Note: the PDK is modified. The flow below ran on IHP SG13G2 with a modified .lib file, in which the cells' delays, pin capacitances and power were randomly rescaled. The results are therefore not those of the original IHP SG13G2. The other PDK files (.lef, .gds, wire RC) are unchanged.

`config.mk`:
```
export PLATFORM = ihp-sg13g2
export DESIGN_NAME = full_adder_reg
export DESIGN_NICKNAME = d
export VERILOG_FILES = /design/src/rtl/arith_pkg.sv /design/src/rtl/full_adder_cell.sv /design/src/rtl/full_adder_reg.sv
export SDC_FILE = /design/constraint.sdc
export NUM_CORES = 1
export LEC_CHECK = 0
export BUFFER_PORTS_ARGS = -buffer_cell sg13g2_buf_2
export CAP_MARGIN = 20
export CORE_AREA = 20 20 83 86
export DETAILED_ROUTE_END_ITERATION = 6
export DIE_AREA = 0 0 103 106
export LIB_FILES = /design/modified/sg13g2_stdcell_typ_1p20V_25C.lib
export PLACE_DENSITY_LB_ADDON = 0.25
export SLEW_MARGIN = 20
export SYNTH_ARGS = -nofsm -noshare
export SYNTH_HDL_FRONTEND = slang
export SYNTH_SLANG_ARGS = --single-unit
```
`constraint.sdc`:
```
create_clock -name clk -period 1.31 [get_ports clk]
set_input_delay 0.131 -clock clk [delete_from_list [all_inputs] [get_ports clk]]
set_output_delay 0.131 -clock clk [all_outputs]
set_load 0.05 [all_outputs]
```
`src/rtl/arith_pkg.sv`:
```
// Shared arithmetic constants, result bundle and reference model.
// Used by the adder datapath and by scoreboards checking it.
package arith_pkg;

  localparam int FA_MAX_WIDTH = 64;

  typedef struct packed {
    logic        ovf;
    logic        cout;
    logic [63:0] sum;
  } fa_res_t;

  // Expected {ovf, cout, sum} of a + b + cin at width w (1..64).
  function automatic fa_res_t fa_ref(
    input logic [63:0] a,
    input logic [63:0] b,
    input logic        cin,
    input int          w
  );
    logic [63:0] mask;
    logic [64:0] full;
    fa_res_t     r;
    mask  = (w >= 64) ? '1 : ((64'd1 << w) - 64'd1);
    full  = {1'b0, a & mask} + {1'b0, b & mask} + {64'd0, cin};
    r.sum  = full[63:0] & mask;
    r.cout = full[w];
    r.ovf  = (a[w-1] == b[w-1]) && (r.sum[w-1] != a[w-1]);
    return r;
  endfunction

endpackage

```
`src/rtl/full_adder_cell.sv`:
```
// Combinational single-bit full adder cell.
// Chained carry-to-carry to build a ripple adder.
module full_adder_cell (
  input  logic a,
  input  logic b,
  input  logic cin,
  output logic sum,
  output logic cout
);

  assign sum  = a ^ b ^ cin;
  assign cout = (a & b) | (cin & (a ^ b));

endmodule

```
`src/rtl/full_adder_reg.sv`:
```
// Registered ripple-carry adder: {cout, sum} = a + b + cin.
// One-cycle latency with valid strobe and signed overflow flag.
module full_adder_reg
  import arith_pkg::*;
#(
  parameter int WIDTH = 1
) (
  input  logic             clk,
  input  logic             rst,
  input  logic             in_valid,
  input  logic [WIDTH-1:0] a,
  input  logic [WIDTH-1:0] b,
  input  logic             cin,
  output logic             out_valid,
  output logic [WIDTH-1:0] sum,
  output logic             cout,
  output logic             ovf
);

  if (WIDTH < 1 || WIDTH > FA_MAX_WIDTH) begin : g_bad_width
    $error("full_adder_reg: WIDTH out of range");
  end

  logic [WIDTH:0]   c;
  logic [WIDTH-1:0] s;

  assign c[0] = cin;

  for (genvar i = 0; i < WIDTH; i++) begin : g_cell
    full_adder_cell u_cell (
      .a    (a[i]),
      .b    (b[i]),
      .cin  (c[i]),
      .sum  (s[i]),
      .cout (c[i+1])
    );
  end

  logic [WIDTH-1:0] sum_d, sum_q;
  logic             cout_d, cout_q;
  logic             ovf_d, ovf_q;
  logic             valid_d, valid_q;

  // Capture a new result on in_valid, otherwise hold and drop valid.
  always_comb begin
    sum_d   = sum_q;
    cout_d  = cout_q;
    ovf_d   = ovf_q;
    valid_d = 1'b0;
    if (in_valid) begin
      sum_d   = s;
      cout_d  = c[WIDTH];
      ovf_d   = c[WIDTH-1] ^ c[WIDTH];
      valid_d = 1'b1;
    end
  end

  // Result registers; reset discards any same-cycle result.
  always_ff @(posedge clk) begin
    if (rst) begin
      sum_q   <= '0;
      cout_q  <= 1'b0;
      ovf_q   <= 1'b0;
      valid_q <= 1'b0;
    end else begin
      sum_q   <= sum_d;
      cout_q  <= cout_d;
      ovf_q   <= ovf_d;
      valid_q <= valid_d;
    end
  end

  assign sum       = sum_q;
  assign cout      = cout_q;
  assign ovf       = ovf_q;
  assign out_valid = valid_q;

endmodule

```
`ihp-sg13g2_excerpts/config.mk`:
```
# From ihp-sg13g2/config.mk (excerpt)
# A value set with ?= is a default, which the design's own settings replace.
export DONT_USE_CELLS += \
sg13g2_lgcp_1 \
sg13g2_sighold \
sg13g2_slgcp_1 \
sg13g2_dfrbp_2
export CORE_MARGIN ?= 17.5
export PLACE_DENSITY ?= 0.65
export MIN_ROUTING_LAYER    ?= Metal2
export MAX_ROUTING_LAYER    ?= Metal5
```
`ihp-sg13g2_excerpts/tech.lef`:
```
# From ihp-sg13g2/lef/sg13g2_tech.lef (excerpt)
LAYER Metal2
  TYPE ROUTING ;
  DIRECTION VERTICAL ;
  PITCH 0.48 ;
  WIDTH 0.20 ;
END Metal2
LAYER Metal3
  TYPE ROUTING ;
  DIRECTION HORIZONTAL ;
  PITCH 0.42 ;
  WIDTH 0.20 ;
END Metal3
LAYER Metal4
  TYPE ROUTING ;
  DIRECTION VERTICAL ;
  PITCH 0.48 ;
  WIDTH 0.20 ;
END Metal4
LAYER Metal5
  TYPE ROUTING ;
  DIRECTION HORIZONTAL ;
  PITCH 0.42 ;
  WIDTH 0.20 ;
END Metal5
# From ihp-sg13g2/lef/sg13g2_stdcell.lef (excerpt)
SITE CoreSite
  CLASS CORE ;
  SIZE 0.48 BY 3.78 ;
END CoreSite
```
`ihp-sg13g2_excerpts/setRC.tcl`:
```
# From ihp-sg13g2/setRC.tcl (excerpt)
# kohm/um and pF/um, for estimates until the routed wires are extracted.
set_layer_rc -layer Metal2 -resistance 2.53519E-03 -capacitance 1.69121E-04
set_layer_rc -layer Metal3 -resistance 1.54329E-03 -capacitance 1.82832E-04
set_layer_rc -layer Metal4 -resistance 6.31424E-04 -capacitance 1.66454E-04
set_layer_rc -layer Metal5 -resistance 6.84051E-04 -capacitance 8.57431E-05
set_wire_rc -signal -resistance 2.07259E-03 -capacitance 1.73072E-04
set_wire_rc -clock -resistance 2.48603E-03 -capacitance 1.44812E-04
```
`ihp-sg13g2_excerpts/modified/cells.lib`:
```
/* modified .lib: these are not the original PDK's values */
/* An excerpt, not the whole library; the values are the modified ones that the flow read. Cells:
   for some kinds of gate, the type with the most total area after synthesis (run 1). It also covers
   part of the worst setup path after layout (run 1). Delay tables are given for some arcs of that
   path, cut to the rows and columns near its slews and loads. Further tables are examples, with
   their first few index points only. Other cells, attributes and tables are omitted. */
/* /design/modified/sg13g2_stdcell_typ_1p20V_25C.lib (modified) */
library (sg13g2_stdcell_typ_1p20V_25C) {
  delay_model : table_lookup;
  capacitive_load_unit (1,pf);
  leakage_power_unit : "1pW";
  time_unit : "1ns";
  voltage_unit : "1V";
  nom_voltage : 1.2;
  power_lut_template (POWER_7x7ds1) {
    variable_1 : input_transition_time;
    variable_2 : total_output_net_capacitance;
  }
  lu_table_template (TIMING_DELAY_7x7ds1) {
    variable_1 : input_net_transition;
    variable_2 : total_output_net_capacitance;
  }
  power_lut_template (passive_POWER_7x1ds1) {
    variable_1 : input_transition_time;
  }
  cell (sg13g2_a21oi_1) {
    area : 9.072;
    cell_leakage_power : 135.083;
    pin (Y) {
      direction : "output";
      function : "!((A1*A2)+B1)";
      timing () {
        related_pin : "A1";
        timing_sense : negative_unate;
        timing_type : combinational;
        cell_rise (TIMING_DELAY_7x7ds1) {
          index_1 ("0.0186, 0.0966, 0.174");
          index_2 ("0.001, 0.0234, 0.039");
          values ( \
            "0.0600451, 0.22874, 0.343982", \
            "0.0929892, 0.270287, 0.386072", \
            "0.111023, 0.305219, 0.422477" \
          );
        }
      }
      internal_power () {
        related_pin : "B1";
        rise_power (POWER_7x7ds1) {
          index_1 ("0.0186, 0.0966");
          index_2 ("0.001, 0.0234");
          values ( \
            "0.00205045, 0.00245955", \
            "0.0019961, 0.00223201" \
          );
        }
      }
    }
    pin (A1) {
      direction : "input";
      capacitance : 0.00313448;
    }
    pin (A2) {
      direction : "input";
      capacitance : 0.00317147;
    }
    pin (B1) {
      direction : "input";
      capacitance : 0.00299342;
    }
  }
  cell (sg13g2_buf_2) {
    area : 9.072;
    pin (X) {
      direction : "output";
      function : "A";
      timing () {
        related_pin : "A";
        timing_sense : positive_unate;
        timing_type : combinational;
        cell_rise (TIMING_DELAY_7x7ds1) {
          index_1 ("0.0186, 0.0966");
          index_2 ("0.0468, 0.078");
          values ( \
            "0.155228, 0.209059", \
            "0.202609, 0.256381" \
          );
        }
      }
    }
    pin (A) {
      direction : "input";
      capacitance : 0.00358839;
    }
  }
  cell (sg13g2_dfrbpq_1) {
    area : 48.9888;
    cell_leakage_power : 418.623;
    pin (Q) {
      direction : "output";
      function : "IQ";
      timing () {
        related_pin : "CLK";
        timing_sense : non_unate;
        timing_type : rising_edge;
        cell_rise (TIMING_DELAY_7x7ds1) {
          index_1 ("0.0186, 0.0966");
          index_2 ("0.001, 0.0234");
          values ( \
            "0.189138, 0.268083", \
            "0.234598, 0.314239" \
          );
        }
      }
    }
    pin (CLK) {
      direction : "input";
      capacitance : 0.00285277;
      internal_power () {
        rise_power (passive_POWER_7x1ds1) {
          index_1 ("0.0186, 0.0966");
          values ( \
            "0.0119305, 0.0115133" \
          );
        }
      }
    }
    pin (D) {
      direction : "input";
      capacitance : 0.00146221;
    }
    pin (RESET_B) {
      direction : "input";
      capacitance : 0.00523926;
    }
    ff (IQ,IQN) {
      clear : "RESET_B'";
      clocked_on : "CLK";
      next_state : "D";
    }
  }
  cell (sg13g2_inv_1) {
    area : 5.4432;
    cell_leakage_power : 42.2121;
    pin (Y) {
      direction : "output";
      function : "!(A)";
      timing () {
        related_pin : "A";
        timing_sense : negative_unate;
        timing_type : combinational;
        cell_rise (TIMING_DELAY_7x7ds1) {
          index_1 ("0.0186, 0.0966");
          index_2 ("0.001, 0.0234");
          values ( \
            "0.0240607, 0.0993294", \
            "0.0466051, 0.149033" \
          );
        }
      }
    }
    pin (A) {
      direction : "input";
      capacitance : 0.00275275;
    }
  }
  cell (sg13g2_nand3_1) {
    area : 9.072;
    cell_leakage_power : 98.5188;
    pin (Y) {
      direction : "output";
      function : "!(A*B*C)";
      timing () {
        related_pin : "A";
        timing_sense : negative_unate;
        timing_type : combinational;
        cell_rise (TIMING_DELAY_7x7ds1) {
          index_1 ("0.0186, 0.0966, 0.174");
          index_2 ("0.001, 0.0234, 0.039");
          values ( \
            "0.0292052, 0.101901, 0.151194", \
            "0.0561954, 0.1509, 0.201777", \
            "0.0695884, 0.189836, 0.246576" \
          );
        }
      }
    }
    pin (A) {
      direction : "input";
      capacitance : 0.00282217;
    }
    pin (B) {
      direction : "input";
      capacitance : 0.0029493;
    }
    pin (C) {
      direction : "input";
      capacitance : 0.00291959;
    }
  }
  cell (sg13g2_nor2b_1) {
    area : 9.072;
    cell_leakage_power : 95.0883;
    pin (Y) {
      direction : "output";
      function : "!(A+!B_N)";
      timing () {
        related_pin : "A";
        timing_sense : negative_unate;
        timing_type : combinational;
        cell_rise (TIMING_DELAY_7x7ds1) {
          index_1 ("0.0186, 0.0966");
          index_2 ("0.001, 0.0234, 0.039");
          values ( \
            "0.0324962, 0.154641, 0.237596", \
            "0.0535938, 0.187091, 0.270152" \
          );
        }
      }
    }
    pin (A) {
      direction : "input";
      capacitance : 0.00292348;
    }
    pin (B_N) {
      direction : "input";
      capacitance : 0.00226593;
    }
  }
  cell (sg13g2_o21ai_1) {
    area : 9.072;
    cell_leakage_power : 72.1848;
    pin (Y) {
      direction : "output";
      function : "!((A1+A2)*B1)";
      timing () {
        related_pin : "A1";
        timing_sense : negative_unate;
        timing_type : combinational;
        cell_rise (TIMING_DELAY_7x7ds1) {
          index_1 ("0.0186, 0.0966, 0.174");
          index_2 ("0.001, 0.0234, 0.039");
          values ( \
            "0.104273, 0.348858, 0.516335", \
            "0.148743, 0.39941, 0.567328", \
            "0.177659, 0.442673, 0.611206" \
          );
        }
      }
      internal_power () {
        related_pin : "B1";
        rise_power (POWER_7x7ds1) {
          index_1 ("0.0186, 0.0966, 0.174");
          index_2 ("0.001, 0.0234");
          values ( \
            "0.00126008, 0.0016422", \
            "0.00114597, 0.00146658", \
            "0.00125629, 0.00135895" \
          );
        }
      }
    }
    pin (A1) {
      direction : "input";
      capacitance : 0.00387728;
    }
    pin (A2) {
      direction : "input";
      capacitance : 0.00384169;
    }
    pin (B1) {
      direction : "input";
      capacitance : 0.00369107;
    }
  }
  cell (sg13g2_or4_1) {
    area : 14.5152;
    cell_leakage_power : 116.662;
    pin (X) {
      direction : "output";
      function : "(A+B+C+D)";
      timing () {
        related_pin : "A";
        timing_sense : positive_unate;
        timing_type : combinational;
        cell_rise (TIMING_DELAY_7x7ds1) {
          index_1 ("0.0186, 0.0966");
          index_2 ("0.001, 0.0234");
          values ( \
            "0.099974, 0.203043", \
            "0.163732, 0.266575" \
          );
        }
      }
    }
    pin (A) {
      direction : "input";
      capacitance : 0.00289839;
    }
    pin (B) {
      direction : "input";
      capacitance : 0.00279681;
    }
    pin (C) {
      direction : "input";
      capacitance : 0.00276012;
    }
    pin (D) {
      direction : "input";
      capacitance : 0.00266816;
    }
  }
  cell (sg13g2_tiehi) {
    area : 7.2576;
    cell_leakage_power : 51.0982;
    pin (L_HI) {
      direction : "output";
      function : "1";
    }
  }
  cell (sg13g2_xnor2_1) {
    area : 14.5152;
    cell_leakage_power : 165.552;
    pin (Y) {
      direction : "output";
      function : "!(A^B)";
      timing () {
        related_pin : "A";
        timing_sense : non_unate;
        timing_type : combinational;
        cell_rise (TIMING_DELAY_7x7ds1) {
          index_1 ("0.0186, 0.0966");
          index_2 ("0.001, 0.0234");
          values ( \
            "0.0489565, 0.167773", \
            "0.073744, 0.196725" \
          );
        }
      }
    }
    pin (A) {
      direction : "input";
      capacitance : 0.00747698;
    }
    pin (B) {
      direction : "input";
      capacitance : 0.00676745;
    }
  }
}
```
The following results are with the modified .lib, not the original.
# == Use of the excerpt's cells after synthesis (run 1) ==
# synth_cell_usage
cell,n,total_area_um2
dfrbpq_1,4,196.0
a21oi_1,3,27.2
o21ai_1,3,27.2
nand3_1,2,18.1
nor2b_1,2,18.1
or4_1,1,14.5
xnor2_1,1,14.5
inv_1,2,10.9
tiehi,1,7.3
types not in the excerpt (4),4,39.9
all cells,23,373.7

# == Worst setup path after layout (run 1), arc by arc ==
# With extracted wires. A load is pins plus wire; the timer also models wire resistance, so a delay can differ from the table's value at that load.
# layout_launch
path_kind,register -> output
launch_clock_arrival_ns,0.1731
# layout_arcs
cell,arc,edge_in_out,wire_delay_in_ns,in_slew_ns,output_load_pF,cell_delay_ns,t_out_ns
dfrbpq_1,CLK -> Q,rise -> rise,0.0000,0.0362,0.0102,0.2317,0.4049
buf_2,A -> X,rise -> rise,0.0001,0.0613,0.0539,0.1927,0.5976
# layout_path_end
t_arrival_ns,0.5986
required_ns,1.1790
path_slack_ns,0.5804

The following results are with the modified .lib, not the original.
==> results_tabular.tex, run 1 <==
\begin{tabular}{lr}
\hline
Metric & Value \\
\hline
\multicolumn{2}{l}{\textbf{Outcome}} \\
Status & finished clean \\
\multicolumn{2}{l}{\textbf{Place}} \\
Pre-CTS setup slack & roughly 510 ps \\
Last weighted congestion value of the routability-driven placer & 0.471 \\
Total of buffers placed on input and output ports & 9 \\
\multicolumn{2}{l}{\textbf{Timing}} \\
Fin crit share & about 56\% \\
Worst max-slew margin expressed relative to the limit & a little over nine tenths \\
Final-report hold violation count & 0 \\
Setup TNS & 0 ps \\
RSZ-0062 raised after global routing & no \\
Pins over their fanout limit & 0 \\
Final critical-path setup slack & 580 ps \\
Timing-limited maximum frequency & about 1400 MHz \\
Setup-violating endpoint count in the final report & 0 \\
Clock tree skew after final layout & 0 ps \\
Worst slew pin tran & between 100 and 150 ps \\
Max-slew violations & 0 \\
Final critical delay including setup and external delays & about 730 ps \\
\multicolumn{2}{l}{\textbf{Cells and area}} \\
Share of the core filled with cells & a little over an eighth \\
P\&R area growth vs syn & 35.0\% \\
Most frequent cells in the layout & 12 x buf\_2, 4 x dfrbpq\_1, 4 x tiehi \\
Most common cell after layout, fill and taps aside & buf\_2 \\
Share of post-route cells with drive strength above 1 & between 30\% and 40\% \\
\# nets final & 46 \\
Diodes inserted & 0 \\
\multicolumn{2}{l}{\textbf{Clocking}} \\
Clk pin slew, worst setup/hold paths & roughly 40 ps \\
Number of buffers created by CTS & 3 \\
Number of buffers added for setup after CTS & 0 \\
CTS sink cnt & 4 \\
Clock latency at the later pin of the worst-skew pair & $\sim$170 ps \\
CTS tree & done \\
Maximum root-to-sink buffer count & 2 \\
Cell chosen for the clock root & buf\_2 \\
Number of resized instances in the post-cts repair step & 0 \\
H-Tree Depth & 1 \\
Count of hold buffers inserted by post-cts repair & 0 \\
\multicolumn{2}{l}{\textbf{Global route}} \\
Global-route wire length before repair & between 1000 and 1500 um \\
Initial antenna violation count & 0 \\
Largest net degree at the start of global routing & 7 \\
Grt ovf & 0 \\
Via count of the first global-routing pass & 218 \\
Aggregate global-route resource usage & around 1.3\% \\
\multicolumn{2}{l}{\textbf{Floorplanning}} \\
Starting density of the core & 9.90\% \\
Die area & 0.0109 mm2 \\
Die extent in x & 103 um \\
Standard-cell rows & 16 \\
Core Footprint & about 0.0038 mm2 \\
IO Pins & 10 \\
Number of well taps & 0 \\
Height of the die & about 110 um \\
\multicolumn{2}{l}{\textbf{Logic synthesis}} \\
Fraction of synthesized cell area taken by the top area cell type & a little over half \\
Synthesized netlist cell count & 23 \\
Number of different library cells in the post-synthesis netlist & 13 \\
\#FFs+latches synth & 4 \\
Leading cell types by total area after synthesis & dfrbpq\_1 52\%, a21oi\_1 7.3\%, o21ai\_1 7.3\%, nand3\_1 4.9\%, nor2b\_1 4.9\% \\
Area leader, netlist & dfrbpq\_1 \\
Number of warning messages in the yosys log & 1 \\
Mean post-synth cell area & around 16 um2 \\
Sequential cell area fraction in the yosys report & a little over half \\
Cell Area, Synth & about 370 um2 \\
\multicolumn{2}{l}{\textbf{Worst setup path}} \\
Kind of end point of the critical path & primary output \\
Kind of critical path & reg2out \\
Largest stage delay on the critical path & 230 ps \\
Arrival time of the worst setup path & $\sim$600 ps \\
Cells along the critical path & buf\_2 \\
Critical path required time & about 1200 ps \\
Number of buffer and inverter stages on the critical path & 1 \\
Peak fanout along the critical path & 2 \\
Critical path's top delay family & flip-flops \\
Critical Path Slowest Stage Cell & dfrbpq\_1 \\
Startpoint kind of the worst setup timing path & register \\
\multicolumn{2}{l}{\textbf{Drt}} \\
Initial DRT Pass Iterations & 2 \\
Post-route ant nets & 0 \\
Initial DRC count & 6 \\
Metal4 wirelength from detailed routing & 0 um \\
Routed length on Metal3 & 416 um \\
Drt wl/cell & 21.0 um \\
Via/cell ratio & 4.92 \\
Via count & 187 \\
Total routed wire length on the Metal2 layer & between 300 and 400 um \\
Number of remaining DRC errors & 0 \\
Detailed-route wire length & 798 um \\
\multicolumn{2}{l}{\textbf{Pwr}} \\
Worst vdd rail ir drop & 0.880 mV \\
Cell Pwr Density & roughly 560 mW/mm2 \\
Static power due to leakage & approximately 180 nW \\
Total power of the final layout & between 0.0002 and 0.0003 W \\
\multicolumn{2}{l}{\textbf{Min path}} \\
Worst min path class & in2reg \\
\multicolumn{2}{l}{\textbf{Flow run}} \\
Maximum capacitance violations & 0 \\
\hline
\end{tabular}
## power by group
part | total (W) | switching (W) | internal [W]
Combinational | 0.0000379 | 0.0000286 | 0.00000927
Clock | 0.0000561 | 0.0000309 | 0.0000249
Sequential | 0.000191 | 0.00000251 | 0.000188
## state kept, by name, indices dropped and copies added (netlist names)
signal     flops
ovf            1
sum            1
cout           1
out_valid      1
## cell usage after synthesis
library cell / n
a22oi_1: 1
a21oi_1: 3
nor2b_1: 2
inv_1: 2
inv_4: 1
nor2_1: 1
or4_1: 1
dfrbpq_1: 4
tiehi: 1
nand4_1: 1
o21ai_1: 3
nand3_1: 2
xnor2_1: 1
## routing by layer
| layer | share of wire, % | track usage (%) |
|---|---|---|
| Metal2 | 48 | 2.57 |
| Metal5 | 0 | 0 |
| Metal4 | 0 | 0 |
| Metal3 | 52 | 2.63 |
## final timing paths
path	startpoint	to	slack [ps]	cells past startpoint
setup / recovery	ovf	ovf	580	1
hold reg to reg	sum	sum	400	2
hold / removal	rst	out_valid	100	2
setup reg to reg	cout	cout	710	2
## cell type report
class | instances | area [um2]
fill | 287 | 3270
sequential | 4 | 196
multi-input combinational | 15 | 149
timing repair buffer | 9 | 81.6
tie | 4 | 29.0
clock buffer | 3 | 27.2
inverter | 3 | 21.8
## cells by family (layout without fill, tap and decap cells)
logic type	Yosys count	in the layout	synth area share [%]
buffers and inverters	3	15	5.83
flip-flops	4	4	52.4
AND/OR/NAND/NOR	7	7	18.4
other	1	4	1.94
XOR/XNOR	1	1	3.88
AO/OA/AOI/OAI	7	7	17.5
## stage by stage
stage,hold slack [ps],cells,area [um2]
after floorplan,190,26,396
after global placement,291,35,477
after detailed placement,289,35,477
after CTS,95.6,38,504
after global routing,97.3,38,504
final,101,38,504
No activity file was read; power rests on OpenSTA's default activity.
==> run 2: changes to the inputs <==
Clock period 1.31 ns to 0.8 ns, I/O delays scaled along.
The following results are with the modified .lib, not the original.
==> run 2 against run 1 <==
Net effect:
- sequential share of layout area is 0.55 points lower
- sequential power increased by 63%
- utilization is 0.19 points higher
- power is 65% higher
- critical path depth is the same
- register-to-register slack worse by 520 ps
- die area did not move
==> results_tabular.tex, run 2 (synthesis results as in run 1) <==
\begin{tabular}{lr}
\hline
Metric & Value \\
\hline
\multicolumn{2}{l}{\textbf{Global route}} \\
Largest net degree at the start of global routing & 7 (unchanged) \\
Aggregate global-route resource usage & 1.31\% (unchanged) \\
Global-route wire length before repair & 1380 um (unchanged) \\
Via count of the first global-routing pass & 241 (+11\%) \\
Initial antenna violation count & 0 (unchanged) \\
Grt ovf & 0 (unchanged) \\
\multicolumn{2}{l}{\textbf{Timing}} \\
Pins over their fanout limit & 0 (unchanged) \\
Worst slew pin tran & 143 ps (-0.189 ps) \\
Final-report hold violation count & 0 (unchanged) \\
Fin crit share & a little under nine tenths \\
Setup TNS & 0 ps (unchanged) \\
Max-slew violations & 0 (unchanged) \\
Timing-limited maximum frequency & 1450 MHz \\
RSZ-0062 raised after global routing & no \\
Final Hold Slack & 47.8 ps (-53.5 ps) \\
Setup-violating endpoint count in the final report & 0 (unchanged) \\
Final critical delay including setup and external delays & 687 ps \\
Worst max-slew margin expressed relative to the limit & 94.3\% (about the same) \\
Clock tree skew after final layout & 0 ps (unchanged) \\
\multicolumn{2}{l}{\textbf{Floorplanning}} \\
Die extent in x & 103 um (unchanged) \\
Standard-cell rows & 16 (unchanged) \\
Core Footprint & 0.00377 mm2 (unchanged) \\
Die area & 0.0109 mm2 (unchanged) \\
IO Pins & 10 (unchanged) \\
Height of the die & 106 um (unchanged) \\
Number of well taps & 0 (unchanged) \\
Starting density of the core & 9.90\% (unchanged) \\
\multicolumn{2}{l}{\textbf{Cells and area}} \\
P\&R area growth vs syn & 36.9\% \\
Share of the core filled with cells & 13.6\% (+0.19 points) \\
Number of standard cells in the layout, taps in and fillers out & 39 (+2.6\%) \\
Most frequent cells in the layout & 12 x buf\_2, 4 x dfrbpq\_1, 4 x tiehi \\
Most common cell after layout, fill and taps aside & buf\_2 \\
Share of post-route cells with drive strength above 1 & 33.3\% (-0.88 points) \\
Diodes inserted & 0 (unchanged) \\
\# nets final & 47 (+2.2\%) \\
\multicolumn{2}{l}{\textbf{Place}} \\
Cell count after placement & 36 (+2.9\%) \\
Last weighted congestion value of the routability-driven placer & 0.470 (-0.13\%) \\
Detail Placement HPWL & around 700 um \\
Total of buffers placed on input and output ports & 9 (unchanged) \\
\multicolumn{2}{l}{\textbf{Clocking}} \\
Clock latency at the later pin of the worst-skew pair & 180 ps (about the same) \\
Cell chosen for the clock root & buf\_2 \\
Number of resized instances in the post-cts repair step & 0 (unchanged) \\
H-Tree Depth & 1 (unchanged) \\
Number of buffers added for setup after CTS & 0 (unchanged) \\
CTS tree & done \\
Number of buffers created by CTS & 3 (unchanged) \\
Clk pin slew, worst setup/hold paths & 40 ps (about the same) \\
Maximum root-to-sink buffer count & 2 (unchanged) \\
CTS sink cnt & 4 (unchanged) \\
Count of hold buffers inserted by post-cts repair & 0 (unchanged) \\
\multicolumn{2}{l}{\textbf{Worst setup path}} \\
Startpoint kind of the worst setup timing path & register \\
Arrival time of the worst setup path & 610 ps (about the same) \\
FF-to-FF setup slack & 190 ps (-520 ps) \\
Kind of end point of the critical path & primary output \\
Critical path's top delay family & flip-flops \\
Largest stage delay on the critical path & 240 ps (about the same) \\
Kind of critical path & reg2out \\
Critical Path Slowest Stage Cell & dfrbpq\_1 \\
Number of buffer and inverter stages on the critical path & 1 (unchanged) \\
Peak fanout along the critical path & 2 (unchanged) \\
Critical path required time & 720 ps (-460 ps) \\
Cells along the critical path & buf\_2 \\
\multicolumn{2}{l}{\textbf{Flow run}} \\
Maximum capacitance violations & 0 (unchanged) \\
\multicolumn{2}{l}{\textbf{Outcome}} \\
Status & finished clean \\
\multicolumn{2}{l}{\textbf{Pwr}} \\
Static power due to leakage & 178 nW (-0.92\%) \\
Share of power burned in combinational logic & 13.5\% (+0.2 points) \\
Net switching fraction of the power & 22.6\% (+0.76 points) \\
Switching power & 0.000106 W (+71\%) \\
Share of power burned in the clock network & 20.2\% (+0.5 points) \\
Internal cell power & 0.000364 W (+64\%) \\
Cell Pwr Density & 920 mW/mm2 (+63\%) \\
Worst vdd rail ir drop & 1.85 mV (+110\%) \\
Seq pwr share & 66.3\% (-0.7 points) \\
\multicolumn{2}{l}{\textbf{Drt}} \\
Via/cell ratio & 5.15 (+4.7\%) \\
Drt wl/cell & 21.4 um (+1.7\%) \\
Post-route ant nets & 0 (unchanged) \\
Via count & 201 (+7.5\%) \\
Number of remaining DRC errors & 0 (unchanged) \\
Initial DRT Pass Iterations & 2 (unchanged) \\
Detailed-route wire length & 833 um (+4.4\%) \\
Initial DRC count & 3 (-3) \\
\multicolumn{2}{l}{\textbf{Min path}} \\
Worst min path class & in2reg \\
\hline
\end{tabular}
run 2: cell types whose count changed in the layout (fill, tap and decap cells not counted), sizes merged:
cell / before / now
buf: 12 / 13
run 2: final timing paths:
kind / start / end / cells past startpoint
min reg2reg: sum / sum / 2
max reg2reg: cout / cout / 2
min: rst / out_valid / 2
max: cout / cout / 1
run 2: per-stage QoR:
step	power, W	setup slack (ps)	area [um2]
after floorplan	0.000353	3.15	396
after CTS	0.000474	99.9	512
final	0.000471	113	512
after global routing	0.000493	69.2	512
after detailed placement	0.000380	69.3	484
after global placement	0.000380	75.4	484
run 2: cell type report:
| cell class | count | area (um2) |
|---|---|---|
| sequential | 4 | 196 |
| inverter | 3 | 21.8 |
| multi-input combinational | 15 | 149 |
| clock buffer | 3 | 27.2 |
| timing repair buffer | 10 | 88.9 |
| fill | 294 | 3260 |
| tie | 4 | 29.0 |
run 2: layer usage:
| layer | global-route usage (%) | wire (um) |
|---|---|---|
| Metal5 | 0 | 0 |
| Metal4 | 0 | 0 |
| Metal3 | 2.80 | 433 |
| Metal2 | 2.34 | 399 |
run 2: power by group through the flow:
stage                     sequential (W)  clock [W]  combinational [W]
after floorplan                 0.000336          0          0.0000171
after global placement          0.000315          0          0.0000645
after detailed placement        0.000316          0          0.0000643
after CTS                       0.000313  0.0000966          0.0000647
after global routing            0.000313   0.000109          0.0000705
final                           0.000312  0.0000952          0.0000635
==> run 3: changes to the inputs <==
Clock period 0.8 ns to 0.9 ns, I/O delays scaled along.
The following results are with the modified .lib, not the original.
==> run 3 against run 2 <==
Net effect:
- die area unchanged
- wire length is 0.60% higher
- first-iteration DRC count up 33%
- clock skew did not move
- design area is 1.4% lower
- sequential power down 11%
- register-to-register slack better by 120 ps
- via count down 4.0%
- non-clock buffer count shrank 1
- global-route usage hardly changed
- hold slack gained 11 ps
- largest cell class unchanged
- highest routed layer unchanged
==> results_tabular.tex, run 3 (synthesis results as in run 1) <==
\begin{tabular}{lr}
\hline
Metric & Value \\
\hline
\multicolumn{2}{l}{\textbf{Outcome}} \\
Status & finished clean \\
\multicolumn{2}{l}{\textbf{Flow run}} \\
Maximum capacitance violations & 0 (unchanged) \\
\multicolumn{2}{l}{\textbf{Min path}} \\
Critical hold path startpoint & rst \\
Worst min path class & in2reg \\
Instance count along the most critical hold path & 2 (unchanged) \\
\multicolumn{2}{l}{\textbf{Cells and area}} \\
Number of standard cells in the layout, taps in and fillers out & 38 (-2.6\%) \\
P\&R area growth vs syn & 35.0\% \\
\# nets final & 46 (-2.1\%) \\
Share of the core filled with cells & 13.4\% (-0.19 points) \\
Most frequent cells in the layout & 12 x buf\_2, 4 x dfrbpq\_1, 4 x tiehi \\
Share of post-route cells with drive strength above 1 & 34.2\% (+0.88 points) \\
Most common cell after layout, fill and taps aside & buf\_2 \\
Diodes inserted & 0 (unchanged) \\
\multicolumn{2}{l}{\textbf{Clocking}} \\
Maximum root-to-sink buffer count & 2 (unchanged) \\
Number of buffers added for setup after CTS & 0 (unchanged) \\
Cell chosen for the clock root & buf\_2 \\
CTS tree & done \\
Number of buffers created by CTS & 3 (unchanged) \\
CTS sink cnt & 4 (unchanged) \\
H-Tree Depth & 1 (unchanged) \\
Clock latency at the later pin of the worst-skew pair & 180 ps (about the same) \\
Clk pin slew, worst setup/hold paths & 40 ps (about the same) \\
Number of resized instances in the post-cts repair step & 0 (unchanged) \\
Count of hold buffers inserted by post-cts repair & 0 (unchanged) \\
\multicolumn{2}{l}{\textbf{Timing}} \\
Fin crit share & between 70\% and 80\% \\
Worst max-slew margin expressed relative to the limit & 94.4\% (about the same) \\
Clock tree skew after final layout & 0 ps (unchanged) \\
Final critical delay including setup and external delays & $\sim$700 ps \\
Timing-limited maximum frequency & between 1000 and 1500 MHz \\
Setup-violating endpoint count in the final report & 0 (unchanged) \\
Final critical-path setup slack & 199 ps (+86.0 ps) \\
RSZ-0062 raised after global routing & no \\
Final-report hold violation count & 0 (unchanged) \\
Pins over their fanout limit & 0 (unchanged) \\
Setup TNS & 0 ps (unchanged) \\
Max-slew violations & 0 (unchanged) \\
Worst slew pin tran & 141 ps (-1.90 ps) \\
\multicolumn{2}{l}{\textbf{Drt}} \\
Via count & 193 (-4.0\%) \\
Detailed-route wire length & 838 um (+0.60\%) \\
Initial DRC count & 4 (+1) \\
Drt wl/cell & 22.1 um (+3.2\%) \\
Post-route ant nets & 0 (unchanged) \\
Initial DRT Pass Iterations & 2 (unchanged) \\
Number of remaining DRC errors & 0 (unchanged) \\
Via/cell ratio & 5.08 (-1.5\%) \\
\multicolumn{2}{l}{\textbf{Global route}} \\
Via count of the first global-routing pass & 233 (-3.3\%) \\
Grt ovf & 0 (unchanged) \\
Initial antenna violation count & 0 (unchanged) \\
Global-route wire length before repair & 1370 um (-0.51\%) \\
Aggregate global-route resource usage & 1.33\% (+0.019 points) \\
Largest net degree at the start of global routing & 7 (unchanged) \\
\multicolumn{2}{l}{\textbf{Worst setup path}} \\
Start point of the critical path & ovf \\
Largest stage delay on the critical path & 240 ps (about the same) \\
Critical path required time & 810 ps (+90 ps) \\
Kind of critical path & reg2out \\
Startpoint of the most critical register-to-register path & cout \\
Critical Path Slowest Stage Cell & dfrbpq\_1 \\
R2r worst-path depth & 2 (unchanged) \\
Cells along the critical path & buf\_2 \\
Number of buffer and inverter stages on the critical path & 1 (unchanged) \\
Critical path's top delay family & flip-flops \\
Startpoint kind of the worst setup timing path & register \\
Peak fanout along the critical path & 2 (unchanged) \\
Critical path depth in cells & 1 (unchanged) \\
Kind of end point of the critical path & primary output \\
Arrival time of the worst setup path & 610 ps (about the same) \\
FF-to-FF setup slack & 310 ps (+120 ps) \\
\multicolumn{2}{l}{\textbf{Place}} \\
Pre-CTS setup slack & 148 ps (+78.5 ps) \\
Cell count after placement & 35 (-2.8\%) \\
Last weighted congestion value of the routability-driven placer & 0.467 (-0.55\%) \\
Detail Placement HPWL & 721 um (+1.7\%) \\
Total of buffers placed on input and output ports & 9 (unchanged) \\
\multicolumn{2}{l}{\textbf{Floorplanning}} \\
IO Pins & 10 (unchanged) \\
Number of well taps & 0 (unchanged) \\
Die extent in x & 103 um (unchanged) \\
Height of the die & 106 um (unchanged) \\
Core Footprint & 0.00377 mm2 (unchanged) \\
Starting density of the core & 9.90\% (unchanged) \\
Standard-cell rows & 16 (unchanged) \\
Die area & 0.0109 mm2 (unchanged) \\
\multicolumn{2}{l}{\textbf{Pwr}} \\
Worst vdd rail ir drop & 1.75 mV (-5.5\%) \\
Static power due to leakage & 179 nW (+0.15\%) \\
Cell Pwr Density & 831 mW/mm2 (-9.7\%) \\
\hline
\end{tabular}
run 3: area by class of cell:
type / count / area (um2)
Fill cell: 292 / 3270
Multi-Input combinational cell: 15 / 149
Inverter: 3 / 21.8
Tie cell: 4 / 29.0
Sequential cell: 4 / 196
Clock buffer: 3 / 27.2
Timing Repair Buffer: 9 / 81.6
run 3: per-stage QoR:
step / power, W / hold slack [ps] / instance area, um2
after floorplan: 0.000314 / 149 / 396
after global placement: 0.000337 / 259 / 477
after detailed placement: 0.000337 / 249 / 477
after CTS: 0.000425 / 54.5 / 504
after global routing: 0.000438 / 56.1 / 504
final: 0.000419 / 58.6 / 504
run 3: worst reg2reg max path: stages, from the launching register on:
cell	delay [ps]
dfrbpq_1	220
o21ai_1	150
a21oi_1	70
run 3: path summary, 6_finish.rpt:
| kind | endpoint |
|---|---|
| worst max-delay path | ovf |
| worst min-delay path | out_valid |
| worst max register to register | cout |
| worst min register to register | sum |
run 3: power breakdown:
part / switching [W] / total, W / internal [W]
registers: 0.00000390 / 0.000278 / 0.000274
clock network: 0.0000500 / 0.0000866 / 0.0000364
logic: 0.0000417 / 0.0000552 / 0.0000135
run 3: layer usage:
layer   global-route usage [%]  share of wire [%]  routed length [um]
Metal4                       0                  0                   0
Metal3                    2.70                 51                 431
Metal5                       0                  0                   0
Metal2                    2.57                 48                 406
